[config.mk]
export PLATFORM = ihp-sg13g2
export DESIGN_NAME = rand_txn_scheduler_flat
export DESIGN_NICKNAME = d
export VERILOG_FILES = /design/src/rtl/rand_txn_scheduler_if.sv /design/src/rtl/rand_txn_scheduler.sv /design/src/flat_wrapper.sv
export SDC_FILE = /design/constraint.sdc
export NUM_CORES = 1
export LEC_CHECK = 0
export BUFFER_PORTS_ARGS = -buffer_cell sg13g2_buf_1
export CORE_MARGIN = 18
export CORE_UTILIZATION = 48
export CTS_CLUSTER_DIAMETER = 150
export DETAILED_ROUTE_END_ITERATION = 8
export GPL_ROUTABILITY_DRIVEN = 0
export PLACE_DENSITY_LB_ADDON = 0.12
export SLEW_MARGIN = 20
export SYNTH_ARGS = -nofsm -noshare
export SYNTH_HDL_FRONTEND = slang
export SYNTH_SLANG_ARGS = --single-unit
[constraint.sdc]
create_clock -name clk -period 1.3 [get_ports clk]
set_clock_uncertainty 0.05 [all_clocks]
set_input_delay 0.26 -clock clk [delete_from_list [all_inputs] [get_ports clk]]
set_output_delay 0.26 -clock clk [all_outputs]
set_load 0.01 [all_outputs]
[src/rtl/rand_txn_scheduler_if.sv]
// Purpose: AHB5 transaction descriptor link from the scheduler to the AHB master driver.
// Latency: none; this is wiring only.
// Backpressure: the driver holds txn_ready low, and the descriptor stays on the bus until it accepts.
interface rand_txn_scheduler_if #(
  parameter int ADDR_W = 32
);
  logic              txn_valid;
  logic              txn_ready;
  logic [ADDR_W-1:0] txn_addr;
  logic              txn_write;
  logic [2:0]        txn_size;
  logic [2:0]        txn_burst;

  modport master (
    output txn_valid, txn_addr, txn_write, txn_size, txn_burst,
    input  txn_ready
  );

  modport slave (
    input  txn_valid, txn_addr, txn_write, txn_size, txn_burst,
    output txn_ready
  );
endinterface

[src/rtl/rand_txn_scheduler.sv]
// Purpose: turns the free-running LFSR word into legal AHB5 descriptors, separated by random idle gaps.
// Latency: start at edge 0 gives CTRL in cycle 1, ADDR in cycle 2 and txn_valid in cycle 3; with no gap, one descriptor every 3 cycles.
// Backpressure: an offer holds, with all fields frozen, until txn_ready; stop is remembered and applied at the handshake.
module rand_txn_scheduler #(
  parameter int ADDR_W = 32,
  parameter int CNT_W  = 16,
  parameter int GAP_W  = 4
) (
  input  logic                 clk,
  input  logic                 rst,
  input  logic [31:0]          i_rand_val,
  input  logic                 i_start,
  input  logic                 i_stop,
  input  logic [CNT_W-1:0]     i_num_txn,
  input  logic [ADDR_W-1:0]    i_addr_base,
  input  logic [ADDR_W-1:0]    i_addr_mask,
  input  logic [GAP_W-1:0]     i_gap_mask,
  rand_txn_scheduler_if.master o_txn,
  output logic [CNT_W-1:0]     o_txn_count,
  output logic                 o_busy,
  output logic                 o_done
);

  typedef enum logic [2:0] {
    S_IDLE,
    S_CTRL,
    S_ADDR,
    S_OFFER,
    S_GAP,
    S_DONE
  } state_t;

  localparam logic [CNT_W-1:0] CNT_ONE = CNT_W'(1);
  localparam logic [GAP_W-1:0] GAP_ONE = GAP_W'(1);

  state_t              r_state;
  state_t              w_next_state;
  logic [ADDR_W-1:0]   r_addr;
  logic                r_write;
  logic [2:0]          r_size;
  logic [2:0]          r_burst;
  logic [GAP_W-1:0]    r_gap;
  logic [CNT_W-1:0]    r_count;
  logic [CNT_W-1:0]    r_num_txn;
  logic                r_stop_pending;

  logic                w_busy;
  logic                w_hs;
  logic                w_stop_now;
  logic                w_last;
  logic [ADDR_W-1:0]   w_addr_raw;
  logic [ADDR_W-1:0]   w_addr_aligned;
  logic [10:0]         w_beats;
  logic [10:0]         w_bytes;
  logic [10:0]         w_span;
  logic                w_cross;
  logic [2:0]          w_size_sel;

  assign w_busy     = (r_state == S_CTRL) || (r_state == S_ADDR) ||
                      (r_state == S_OFFER) || (r_state == S_GAP);
  assign w_hs       = (r_state == S_OFFER) && o_txn.txn_ready;
  assign w_stop_now = i_stop || r_stop_pending;
  // A limit of zero means "unlimited", so it never ends the run.
  assign w_last     = (r_num_txn != '0) && ((r_count + CNT_ONE) == r_num_txn);

  // HSIZE is capped at a word: code 3 from the random word maps down to 2.
  assign w_size_sel = (i_rand_val[2:1] == 2'b11) ? 3'd2 : {1'b0, i_rand_val[2:1]};

  assign w_addr_raw = (i_addr_base & ~i_addr_mask) | (i_rand_val & i_addr_mask);

  // Align the address to the latched transfer size.
  always_comb begin
    w_addr_aligned = w_addr_raw;
    if (r_size == 3'd1) begin
      w_addr_aligned[0] = 1'b0;
    end else if (r_size == 3'd2) begin
      w_addr_aligned[1:0] = 2'b00;
    end
  end

  // Beat count for the fixed-length incrementing bursts; every other burst type is exempt from the 1KB check.
  always_comb begin
    w_beats = 11'd0;
    unique case (r_burst)
      3'd3:    w_beats = 11'd4;
      3'd5:    w_beats = 11'd8;
      3'd7:    w_beats = 11'd16;
      default: w_beats = 11'd0;
    endcase
  end

  assign w_bytes = w_beats << r_size;
  assign w_span  = {1'b0, w_addr_aligned[9:0]} + w_bytes;
  assign w_cross = (w_span > 11'd1024);

  // State register.
  always_ff @(posedge clk) begin
    if (rst) begin
      r_state <= S_IDLE;
    end else begin
      r_state <= w_next_state;
    end
  end

  // Next-state decode; a stop seen in CTRL, ADDR or GAP ends the run immediately.
  always_comb begin
    w_next_state = r_state;
    unique case (r_state)
      S_IDLE:  if (i_start) w_next_state = S_CTRL;
      S_CTRL:  w_next_state = w_stop_now ? S_DONE : S_ADDR;
      S_ADDR:  w_next_state = w_stop_now ? S_DONE : S_OFFER;
      S_OFFER: begin
        if (w_hs) begin
          if (w_last || w_stop_now) begin
            w_next_state = S_DONE;
          end else if (r_gap == '0) begin
            w_next_state = S_CTRL;
          end else begin
            w_next_state = S_GAP;
          end
        end
      end
      S_GAP: begin
        if (w_stop_now) begin
          w_next_state = S_DONE;
        end else if (r_gap == GAP_ONE) begin
          w_next_state = S_CTRL;
        end
      end
      S_DONE:  w_next_state = S_IDLE;
      default: w_next_state = S_IDLE;
    endcase
  end

  // Run bookkeeping, descriptor capture and the gap countdown.
  always_ff @(posedge clk) begin
    if (rst) begin
      r_addr         <= '0;
      r_write        <= 1'b0;
      r_size         <= 3'd0;
      r_burst        <= 3'd0;
      r_gap          <= '0;
      r_count        <= '0;
      r_num_txn      <= '0;
      r_stop_pending <= 1'b0;
    end else begin
      if ((r_state == S_IDLE) && i_start) begin
        r_count        <= '0;
        r_num_txn      <= i_num_txn;
        r_stop_pending <= 1'b0;
      end else if (w_busy && i_stop) begin
        r_stop_pending <= 1'b1;
      end

      if ((r_state == S_CTRL) && !w_stop_now) begin
        r_write <= i_rand_val[0];
        r_size  <= w_size_sel;
        r_burst <= i_rand_val[5:3];
        r_gap   <= i_rand_val[6 +: GAP_W] & i_gap_mask;
      end

      // A burst that would cross a 1KB boundary is demoted to SINGLE.
      if ((r_state == S_ADDR) && !w_stop_now) begin
        r_addr <= w_addr_aligned;
        if (w_cross) begin
          r_burst <= 3'd0;
        end
      end

      if (w_hs) begin
        r_count <= r_count + CNT_ONE;
      end

      if (r_state == S_GAP) begin
        r_gap <= r_gap - GAP_ONE;
      end
    end
  end

  assign o_txn.txn_valid = (r_state == S_OFFER);
  assign o_txn.txn_addr  = r_addr;
  assign o_txn.txn_write = r_write;
  assign o_txn.txn_size  = r_size;
  assign o_txn.txn_burst = r_burst;
  assign o_txn_count     = r_count;
  assign o_busy          = w_busy;
  assign o_done          = (r_state == S_DONE);

endmodule
[src/flat_wrapper.sv]
// flat-port wrapper written by rule: the top's interface ports become plain ports
module rand_txn_scheduler_flat 
#(
  parameter int ADDR_W = 32,
  parameter int CNT_W  = 16,
  parameter int GAP_W  = 4
)
  (clk, rst, i_rand_val, i_start, i_stop, i_num_txn, i_addr_base, i_addr_mask, i_gap_mask, o_txn_count, o_busy, o_done, o_txn_txn_valid, o_txn_txn_addr, o_txn_txn_write, o_txn_txn_size, o_txn_txn_burst, o_txn_txn_ready);
  rand_txn_scheduler_if #(.ADDR_W(ADDR_W)) o_txn_i ();
  input  logic clk;
  input  logic rst;
  input  logic [31:0] i_rand_val;
  input  logic i_start;
  input  logic i_stop;
  input  logic [CNT_W-1:0] i_num_txn;
  input  logic [ADDR_W-1:0] i_addr_base;
  input  logic [ADDR_W-1:0] i_addr_mask;
  input  logic [GAP_W-1:0] i_gap_mask;
  output logic [CNT_W-1:0] o_txn_count;
  output logic o_busy;
  output logic o_done;
  output wire logic [$bits(o_txn_i.txn_valid)-1:0] o_txn_txn_valid;
  output wire logic [$bits(o_txn_i.txn_addr)-1:0] o_txn_txn_addr;
  output wire logic [$bits(o_txn_i.txn_write)-1:0] o_txn_txn_write;
  output wire logic [$bits(o_txn_i.txn_size)-1:0] o_txn_txn_size;
  output wire logic [$bits(o_txn_i.txn_burst)-1:0] o_txn_txn_burst;
  input wire logic [$bits(o_txn_i.txn_ready)-1:0] o_txn_txn_ready;
  assign o_txn_txn_valid = o_txn_i.txn_valid;
  assign o_txn_txn_addr = o_txn_i.txn_addr;
  assign o_txn_txn_write = o_txn_i.txn_write;
  assign o_txn_txn_size = o_txn_i.txn_size;
  assign o_txn_txn_burst = o_txn_i.txn_burst;
  assign o_txn_i.txn_ready = o_txn_txn_ready;
  rand_txn_scheduler #(.ADDR_W(ADDR_W), .CNT_W(CNT_W), .GAP_W(GAP_W)) u_core (.clk(clk), .rst(rst), .i_rand_val(i_rand_val), .i_start(i_start), .i_stop(i_stop), .i_num_txn(i_num_txn), .i_addr_base(i_addr_base), .i_addr_mask(i_addr_mask), .i_gap_mask(i_gap_mask), .o_txn(o_txn_i), .o_txn_count(o_txn_count), .o_busy(o_busy), .o_done(o_done));
endmodule
==> impl_results.md, run 1 <==
* Outcome: finished, violations left
* Violations in the final reports: max-fanout violations, negative setup slack
* Area delta synth->final at 36.15%
* Reported max-cap violation count at 0
* Die extent in x at around 170 µm
* Final Instance Count excl. Fillers at 1035
* Placed instance count at between 900 and 1000
* TritonCTS clock tree: built
* Crit end category: register
* Data required time of the critical path at 1.44 ns
* Reg clk slew, reported paths at 0.04 ns
* Most Crowded Layer GR: Metal2
* Unrepaired setup endpoints after global routing: yes
* Most frequently used flop master after synthesis: dfrbpq_1
* Max-slew violations at 0
* Average wire per cell in the routed design at 21.75 µm
* Final critical-path share of the clock period at 121.7%
* # fillers at about 1000
* Setup Crit Path Kind: reg2reg
* Synthesized netlist cell count at 638
* Metal2 track utilization from global routing at between 20 and 30%
* Violation count after the first detailed-routing iteration at 370
* Initial core utilization at 48.87%
* Hold crit path type: in2reg
* Top-area cell type share of the netlist area at 41.71%
* Placeable core area at 18750 µm²
* Cell accounting for the most synthesized area: dfrbpq_1
* Distinct cell type count after synthesis at 33
* Initial antenna violation count at 0
* Summed instance area of the synthesized netlist at around 9200 µm²
* Cell types occupying the most area after synthesis: dfrbpq_1 42%, a21oi_1 11%, nor2_1 7.4%
* Storage cell area at 3848 µm²
* Flop and latch count out of synthesis at 78
* Transition at the pin with the smallest max-transition slack at approximately 0.22 ns
* Metal4 capacity usage during global routing at 0%
* Count of input and output buffers at 177
* Post-detail-place hpwl at about 19000 µm
* Leading cell type in the layout, fill and taps excluded: buf_1
* Pwr per Cell Area at between 600 and 700 nW/µm²
* Worst ir drop on vdd at between 20 and 25 mV
* Total routing usage reported by global routing at 9.877%
* Cell at the root of the clock tree: buf_4
* Top achievable clock speed at approximately 630 MHz
* Vias in the first global route at 5468
* Clock latency on the worst-skew pair at ~0.34 ns
* Period minus WS final at 1.582 ns
* Wire length of the first global-routing pass at about 35000 µm
* Residual antenna-violating net count after detailed routing at 0
* Number of tapcells at 0
* Normalized max-slew margin at about nine tenths
* Minimum setup slack after placement at -0.2444 ns
* Routed vias at around 5500
* Total clock sinks at around 80
* Pin count of the biggest net entering global routing at 17
* Final hold violation count at 0
* Final setup violation count at 3
* Net count reported at finish at between 1000 and 1500
* Number of H-tree branching levels at 4
* Commonest non-fill, non-tap cells in the layout: 304 x buf_1, 111 x a21oi_1, 89 x nor2_1
* Die footprint at just over 30000 µm²
* Leakage at around 450 nW
* Combined area of the multi-input logic cells at around 4700 µm²
* Count of pins on the block boundary at around 180
* Total wire length after detailed routing at roughly 23000 µm
* Number of detailed-route iterations in the first pass at 5
* Chip Height at between 150 and 200 µm
* Proportion of layout cells with a drive suffix above 1 at a little under a tenth
* Vias per inst at around 5.3
* Critical path arrival at approximately 1.7 ns
* Global-route track usage on Metal3 at approximately 15%
* DRC Markers at 0
* CTS Buffer Depth at 2
* Syn avg cell area at between 10 and 15 µm²
* Number of buffers created by CTS at 17
* GRT overflow at 0
* Number of antenna repair diodes at 0
* Sequential element share of the synthesized area at between 40% and 50%
* Slack of the critical path at -0.2818 ns
* Startpoint kind of the worst setup timing path: register
* Syn. warnings at 1
* Number of max-fanout violations in the final report at 1
* Number of cell rows at 36
* Worst Path Max Fanout at 5
[layer usage]
layer / routed length, µm / part of all wire, %
Metal5: 71 / 0.32
Metal3: 9680 / 43
Metal4: 779 / 3.5
Metal2: 11980 / 53
[flip-flops by register name, summed over array words and instances, names as in the netlist]
name,flops
u_core.r_num_txn,16
u_core.o_txn.txn_write,1
u_core.r_state,3
u_core.r_gap,4
u_core.o_txn_count,16
u_core.o_txn.txn_burst,3
u_core.r_stop_pending,1
u_core.o_txn.txn_addr,32
u_core.o_txn.txn_size,2
[power breakdown]
group          internal (mW)  total, mW  switching, mW
sequential              3.65       3.82          0.169
combinational          0.981       2.15           1.17
clock                   1.04       1.72          0.679
total                   5.67       7.69           2.02
[repair_timing]
| action | 4_1_cts | 5_1_grt |
|---|---|---|
| setup endpoints to repair | 8 | 40 |
| hold buffers | 0 | 2 |
| endpoints found under the hold margin | 0 | 2 |
| pin swaps | 10 | 17 |
| setup buffers | 8 | 11 |
| gates resized for setup | 14 | 34 |
[final cells by class]
type | instances | share of cell area [%]
clock buffer | 29 | 3.841
clock inverter | 2 | 0.08729
inverter | 17 | 0.7710
multi-input combinational | 492 | 37.62
sequential | 78 | 30.86
tie | 79 | 4.597
timing repair buffer | 338 | 22.23
[cell families (layout without fill, tap and decap cells)]
logic type	after synthesis	in the layout	synth area share, %
AND/OR/NAND/NOR	292	292	27.61
XOR/XNOR	18	18	2.852
AO/OA/AOI/OAI	170	170	17.76
flip-flops	78	78	41.71
buffers and inverters	66	386	7.527
multiplexers	12	12	2.377
other	2	79	0.1585
[path summary, 6_finish.rpt]
| check | startpoint | endpoint | slack, ns | cells past startpoint |
|---|---|---|---|---|
| worst max-delay path | u_core.o_txn_count[2] | u_core.r_state[0] | -0.28 | 7 |
| worst min-delay path | i_num_txn[15] | u_core.r_num_txn[15] | 0.03 | 3 |
| worst max register to register | u_core.o_txn_count[2] | u_core.r_state[0] | -0.28 | 7 |
| worst min register to register | u_core.o_txn.txn_addr[2] | u_core.o_txn.txn_addr[2] | 0.24 | 2 |
[through the flow]
step	cell area (µm²)	TNS, ns	total power, mW	hold WS [ns]	util [%]
final	12470	-0.6385	7.690	0.03342	66.53
after global routing	12470	-1.786	8.098	0.0007930	66.53
after CTS	12160	-0.4171	7.527	0.02469	64.88
after detailed placement	11580	-2.342	5.751	0.2330	61.80
after global placement	11580	-1.592	5.692	0.2290	61.80
after floorplan	9763	-0.1729	5.017	0.2189	-
[synth_stat cells, types with 5 or more instances]
library cell and instances:
a21o_1 11, a21oi_1 114, a221oi_1 5, a22oi_1 10
and2_1 7, and3_1 5, and4_1 5, buf_1 28
buf_2 9, buf_8 5, dfrbpq_1 78, inv_1 17
mux2_1 12, nand2_1 68, nand2b_1 10, nand3_1 10
nand3b_1 7, nand4_1 13, nor2_1 93, nor2b_1 36
nor3_1 18, nor4_1 9, o21ai_1 30, xnor2_1 12
xor2_1 6
[worst max-delay path, stage by stage, from the launching register on]
cell,delay (ns)
dfrbpq_2,0.22
nand4_1,0.16
nor3_1,0.14
mux2_1,0.20
nor3_1,0.13
and4_1,0.17
nand4_1,0.21
a221oi_1,0.17
Note: power is estimated with default switching activity, not from simulation.
==> inputs of run 2 (changes only) <==
--- a/config.mk
+++ b/config.mk
@@ -7,7 +7,7 @@
 export LEC_CHECK = 0
 export BUFFER_PORTS_ARGS = -buffer_cell sg13g2_buf_1
 export CORE_MARGIN = 18
-export CORE_UTILIZATION = 48
+export CORE_UTILIZATION = 53
 export CTS_CLUSTER_DIAMETER = 150
 export DETAILED_ROUTE_END_ITERATION = 8
 export GPL_ROUTABILITY_DRIVEN = 0
==> constraint.sdc (replaced) <==
create_clock -name clk -period 1.8 [get_ports clk]
set_clock_uncertainty 0.05 [all_clocks]
set_input_delay 0.36 -clock clk [delete_from_list [all_inputs] [get_ports clk]]
set_output_delay 0.36 -clock clk [all_outputs]
set_load 0.01 [all_outputs]
==> run 2 against run 1 <==
Compared with the run above:
- the run ends with max-fanout violations unresolved
- worst hold slack improved by 0.11 ns
- first-iteration DRC count decreased by 29%
- critical path depth increased by 1
- via count decreased by 6.4%
- flip-flop and latch count unchanged
- clock-buffer cell count decreased by 12
- global-route usage increased by 0.56 points
- die area decreased by 7.5%
==> impl_results.md, run 2 (synthesis gave the netlist of run 1 again) <==
* Outcome: finished, violations left
* Violations in the final reports: max-fanout violations
* Proportion of layout cells with a drive suffix above 1 at 2.620% (-6.7 points)
* Slack of the critical path at 0.1372 ns (+0.4190 ns)
* Number of tapcells at 0 (unchanged)
* Number of cell rows at 34 (-5.6%)
* Die footprint at 28050 µm² (-7.5%)
* Initial antenna violation count at 0 (unchanged)
* Total placed instance area at 10790 µm² (-6.9%)
* Period minus WS final at 1.663 ns (+0.08097 ns)
* Crit end category: register
* Final setup violation count at 0 (-3)
* Number of max-fanout violations in the final report at 1 (unchanged)
* Share of the core filled with cells at 66.53% (about the same)
* Vias per inst at 5.580 (+5.8%)
* Reg clk slew, reported paths at 0.03 ns (about the same)
* Total wire length after detailed routing at 21500 µm (-4.5%)
* Leakage at 388.1 nW (-14%)
* Net count reported at finish at 1037 (-9.4%)
* Hold crit path type: in2reg
* Cell at the root of the clock tree: buf_4
* Total power at 5.144 mW (-33%)
* Reported max-cap violation count at 0 (unchanged)
* Post-detail-place hpwl at 18080 µm (-2.3%)
* Setup Crit Path Kind: reg2reg
* Vias in the first global route at 5063 (-7.4%)
* Number of detailed-route iterations in the first pass at 4 (-1)
* # fillers at 921 (-8.0%)
* Clock latency on the worst-skew pair at 0.33 ns (about the same)
* Pwr per Cell Area at 459.1 nW/µm² (-26%)
* Total routing usage reported by global routing at 10.44% (+0.56 points)
* GRT overflow at 0 (unchanged)
* Flip-flop count of the largest register after layout at 32 (unchanged)
* Data required time of the critical path at 1.94 ns (+0.50 ns)
* Placeable core area at 16840 µm² (-10%)
* Critical path arrival at 1.80 ns (+0.08 ns)
* Post-cts repair resize count at 0 (-14)
* Number of post-CTS setup repair buffers at 0 (-8)
* TritonCTS clock tree: built
* Leading cell type in the layout, fill and taps excluded: buf_1
* DRC Markers at 0 (unchanged)
* Number of buffers created by CTS at 17 (unchanged)
* Area delta synth->final at 22.30%
* Hold bufs inserted after CTS at 0 (unchanged)
* Worst Path Max Fanout at 6 (+1)
* Number of H-tree branching levels at 4 (unchanged)
* Commonest non-fill, non-tap cells in the layout: 230 x buf_1, 114 x a21oi_1, 93 x nor2_1
* Residual antenna-violating net count after detailed routing at 0 (unchanged)
* Chip Height at 167.5 µm (-3.8%)
* Total clock sinks at 78 (unchanged)
* Number of antenna repair diodes at 0 (unchanged)
* Die extent in x at 167.5 µm (-3.8%)
* Final hold violation count at 0 (unchanged)
* Final design instance area without fill at 11200 µm² (-10%)
* Average wire per cell in the routed design at 23.47 µm (+7.9%)
* Initial core utilization at 54.40% (+5.5 points)
* Top achievable clock speed at 601.4 MHz (-4.9%)
* Routed vias at 5111 (-6.4%)
* Violation count after the first detailed-routing iteration at 262 (-29%)
* Wire length of the first global-routing pass at 33450 µm (-3.5%)
* Final critical-path share of the clock period at 92.38% (-29 points)
* Startpoint kind of the worst setup timing path: register
* Final TNS setup at 0 ns (+0.6385 ns)
* Worst ir drop on vdd at 6.532 mV (-71%)
* Transition at the pin with the smallest max-transition slack at 0.3261 ns (+0.1108 ns)
* Max-slew violations at 0 (unchanged)
* Unrepaired setup endpoints after global routing: no
* Pin count of the biggest net entering global routing at 17 (unchanged)
* Normalized max-slew margin at 86.99% (-4.4 points)
* Count of pins on the block boundary at 179 (unchanged)
* CTS Buffer Depth at 2 (unchanged)
* Count of input and output buffers at 177 (unchanged)
* Minimum setup slack after placement at 0.1642 ns (+0.4085 ns)
## run 2: changes by cell type in the layout (fill, tap and decap cells not counted), moves of 3 or more
cell / before / now
nor2_2: 4 / 0
buf_2: 25 / 1
nor2_1: 89 / 93
buf_1: 304 / 230
dfrbpq_1: 63 / 78
buf_4: 7 / 1
a21oi_1: 111 / 114
a21oi_2: 3 / 0
dfrbpq_2: 15 / 0
buf_8: 29 / 16
## run 2: metrics by stage
stage | std cells | hold WS (ns)
5_1_grt | 916 | 0.1144
3_5_place_dp | 895 | 0.2364
6_report | 916 | 0.1419
4_1_cts | 914 | 0.1331
3_3_place_gp | 895 | 0.2306
2_1_floorplan | 715 | 0.2189
## run 2: per-layer routing
metal | global-route usage [%] | routed length, µm | part of all wire [%]
Metal2 | 27.31 | 11350 | 53
Metal3 | 15.67 | 9280 | 43
Metal4 | 0.2445 | 846 | 3.9
Metal5 | 0 | 23 | 0.11
## run 2: worst paths after layout
path	slack, ns	startpoint	cells past startpoint	endpoint
min	0.14	i_num_txn[5]	3	u_core.r_num_txn[5]
max reg2reg	0.14	u_core.o_txn_count[3]	8	u_core.r_state[0]
max	0.14	u_core.o_txn_count[3]	8	u_core.r_state[0]
min reg2reg	0.24	u_core.o_txn.txn_addr[2]	2	u_core.o_txn.txn_addr[2]
## run 2: where the power goes
part | internal, mW | switching [mW]
clock network | 0.673 | 0.456
logic | 0.495 | 0.752
registers | 2.63 | 0.138
total | 3.80 | 1.35
## run 2: worst max-delay path, cell delays in order (launching register included)
cell and delay [ns]:
dfrbpq_1 0.21, buf_1 0.16, and3_1 0.19, nand4_1 0.20
xnor2_1 0.14, a21oi_1 0.09, and4_1 0.17, nand4_1 0.15
a221oi_1 0.16
## run 2: area by class of cell
type,instances,area [µm²],share of cell area (%)
multi-input combinational,492,4636,41.38
timing repair buffer,231,1678,14.98
inverter,17,92.53,0.8259
clock inverter,2,10.89,0.09717
clock buffer,17,391.9,3.498
sequential,78,3821,34.11
tie,79,573.4,5.117
==> inputs of run 3 (changes only) <==
--- a/config.mk
+++ b/config.mk
@@ -11,7 +11,7 @@
 export CTS_CLUSTER_DIAMETER = 150
 export DETAILED_ROUTE_END_ITERATION = 8
 export GPL_ROUTABILITY_DRIVEN = 0
-export PLACE_DENSITY_LB_ADDON = 0.12
+export PLACE_DENSITY = 0.84
 export SLEW_MARGIN = 20
 export SYNTH_ARGS = -nofsm -noshare
 export SYNTH_HDL_FRONTEND = slang
==> run 3 against run 2 <==
Compared with the run above:
- the run still ends with max-fanout violations unresolved
- critical path depth stayed put
- first-iteration DRC count rose by 18%
- sequential share of layout area shrank 0.19 points
- clock-buffer cell count stayed put
- cell area increased by 0.57%
- sequential power barely moved
- routed wire length increased by 0.66%
- critical endpoint unchanged
- cell count is 0.87% higher
- flip-flop and latch count is the same
- utilization is 0.38 points higher
- worst hold slack got worse by 0.00063 ns
==> impl_results.md, run 3 (synthesis gave the netlist of run 1 again) <==
* Outcome: finished, violations left
* Violations in the final reports: max-fanout violations
* Chip Height at 167.5 µm (unchanged)
* Worst path cell trace: buf_1, and3_1, nand4_1, xnor2_1, a21oi_1, and4_1, nand4_1, a221oi_1
* Number of cell rows at 34 (unchanged)
* Hold bufs inserted after CTS at 0 (unchanged)
* Final critical-path share of the clock period at 91.60% (-0.78 points)
* Flip-flop count of the largest register after layout at 32 (unchanged)
* Number of H-tree branching levels at 4 (unchanged)
* Initial antenna violation count at 0 (unchanged)
* Metal4 capacity usage during global routing at 0.4891% (+0.24 points)
* Net Switching at 1.346 mW (about the same)
* Count of pins on the block boundary at 179 (unchanged)
* Max-slew violations at 0 (unchanged)
* Worst reg2reg path endpoint: u_core.r_state[0]
* Worst ir drop on vdd at 17.48 mV (+170%)
* Final setup violation count at 0 (unchanged)
* Placeable core area at 16840 µm² (unchanged)
* Total wire length after detailed routing at 21640 µm (+0.66%)
* Min-Delay Endpoint: u_core.r_num_txn[12]
* Final TNS setup at 0 ns (unchanged)
* DRC Markers at 0 (unchanged)
* Area delta synth->final at 22.99%
* Die footprint at 28050 µm² (unchanged)
* Unrepaired setup endpoints after global routing: no
* Post-detail-place hpwl at 18080 µm (about the same)
* Number of max-fanout violations in the final report at 1 (unchanged)
* Average wire per cell in the routed design at 23.42 µm (-0.22%)
* Reg power frac at 53.6% (-0.2 points)
* CTS Buffer Depth at 2 (unchanged)
* Global-route track usage on Metal3 at 15.62% (-0.049 points)
* Startpoint kind of the worst setup timing path: register
* Metal2 track utilization from global routing at 27.39% (+0.082 points)
* Reg clk slew, reported paths at 0.04 ns (about the same)
* Clk pwr share at 21.9% (about the same)
* Vias in the first global route at 5314 (+5.0%)
* Internal portion of total power at 3.805 mW (+0.21%)
* Vias per inst at 5.695 (+2.1%)
* Total routing usage reported by global routing at 10.50% (+0.056 points)
* Sw Ratio at 26.12% (-0.046 points)
* Die extent in x at 167.5 µm (unchanged)
* Cell type of the slowest stage on the worst timing path: dfrbpq_1
* Startpoint of the worst hold path: i_num_txn[12]
* Delay contributed by the slowest stage of the critical path at 0.22 ns (about the same)
* Net count reported at finish at 1045 (+0.77%)
* Cell at the root of the clock tree: buf_4
* Wire length of the first global-routing pass at 33870 µm (+1.2%)
* Normalized max-slew margin at 84.34% (-2.7 points)
* Total clock sinks at 78 (unchanged)
* Transition at the pin with the smallest max-transition slack at 0.3926 ns (+0.06647 ns)
* DR WL Metal3 at 9282 µm (about the same)
* Clock latency on the worst-skew pair at 0.34 ns (about the same)
* Final hold violation count at 0 (unchanged)
* Total power at 5.152 mW (+0.15%)
* Total buffers and inverters traversed by the critical path at 1 (unchanged)
* TritonCTS clock tree: built
* Cell count of the worst reg-to-reg path at 8 (unchanged)
* Proportion of layout cells with a drive suffix above 1 at 2.814% (+0.19 points)
* Family of cells with the greatest summed delay on the critical path: simple AND/OR/NAND/NOR gates
* Origin of the critical flop-to-flop path: u_core.o_txn_count[3]
* Hold crit path type: in2reg
* Most Crowded Layer GR: Metal2
* Number of buffers created by CTS at 17 (unchanged)
* Data required time of the critical path at 1.94 ns (about the same)
* CP dominant cell by count: nand4_1
* # fillers at 868 (-5.8%)
* Leading cell type in the layout, fill and taps excluded: buf_1
* R2R setup slack at 0.15 ns (about the same)
* Pwr per Cell Area at 457.2 nW/µm² (-0.41%)
* Leakage at 395.4 nW (+1.9%)
* Worst Path Max Fanout at 6 (unchanged)
* Number of antenna repair diodes at 0 (unchanged)
* GRT overflow at 0 (unchanged)
* Pin count of the biggest net entering global routing at 17 (unchanged)
* Gate power share at 24.4% (about the same)
* Period minus WS final at 1.649 ns (-0.01404 ns)
* Count of input and output buffers at 177 (unchanged)
* Min-Delay Path Depth at 3 (unchanged)
* Total routed wire length on the Metal2 layer at 11200 µm (-1.3%)
* Crit end category: register
* Commonest non-fill, non-tap cells in the layout: 237 x buf_1, 114 x a21oi_1, 92 x nor2_1
* Setup Crit Path Kind: reg2reg
* Initial core utilization at 54.40% (unchanged)
* Number of tapcells at 0 (unchanged)
* Residual antenna-violating net count after detailed routing at 0 (unchanged)
* Reported max-cap violation count at 0 (unchanged)
* Number of detailed-route iterations in the first pass at 5 (+1)
* Violation count after the first detailed-routing iteration at 308 (+18%)
* Critical path arrival at 1.79 ns (about the same)
* Top achievable clock speed at 606.5 MHz (+0.85%)
* Metal4 wire length at 1130 µm (+34%)
* Routed vias at 5262 (+3.0%)
## run 3: changes by cell type in the layout (fill, tap and decap cells not counted), sizes merged
cell,change
buf,+8
## run 3: worst min-delay path, stage by stage
cell     delay (ns)
buf_1          0.05
nand2_1        0.03
a21oi_1        0.05
## run 3: repair_timing
action	CTS	global route
setup endpoints to repair	0	1
setup buffers	0	3
gates resized for setup	0	1
## run 3: cell type report
| type | count | area [µm²] | share of cell area [%] |
|---|---|---|---|
| Inverter | 17 | 92.53 | 0.8213 |
| Multi-Input combinational cell | 492 | 4639 | 41.18 |
| Tie cell | 79 | 573.4 | 5.089 |
| Sequential cell | 78 | 3821 | 33.91 |
| Clock inverter | 2 | 10.89 | 0.09662 |
| Timing Repair Buffer | 239 | 1738 | 15.43 |
| Clock buffer | 17 | 391.9 | 3.478 |
## run 3: per-layer routing
metal,vias up,share of wire (%)
Metal5,-,0.092
Metal2,2298,52
Metal1,2745,-
Metal3,216,43
Metal4,3,5.2
## run 3: how the worst max path moves through the flow
stage,start,endpoint,cells past startpoint
2_1_floorplan,u_core.o_txn_count[4],u_core.r_state[0],9
3_3_place_gp,u_core.o_txn_count[2],u_core.r_state[0],7
3_5_place_dp,u_core.o_txn_count[2],u_core.r_state[0],7
4_1_cts,u_core.o_txn_count[2],u_core.r_state[0],7
5_1_grt,u_core.o_txn_count[2],u_core.r_state[0],7
6_report,u_core.o_txn_count[3],u_core.r_state[0],8
## run 3: metrics by stage
step                utilization (%)  worst slack [ns]  hold slack, ns  cell area [µm²]  cells
detailed placement            64.36            0.1723          0.2334            10840    902
CTS                           66.75            0.1482          0.1287            11240    921
global placement              64.36            0.2575          0.2268            10840    902
floorplan                         -            0.3180          0.2189             9720    715
global route                  66.90           0.01381          0.1243            11270    924
finish                        66.90            0.1512          0.1412            11270    924
## run 3: power by group through the flow
| stage | Sequential [mW] | Clock, mW | Combinational [mW] |
|---|---|---|---|
| global placement | 2.78 | 0 | 1.19 |
| finish | 2.76 | 1.13 | 1.26 |
| floorplan | 2.73 | 0 | 0.885 |
| CTS | 2.76 | 1.15 | 1.25 |
| detailed placement | 2.79 | 0 | 1.24 |
| global route | 2.78 | 1.22 | 1.41 |
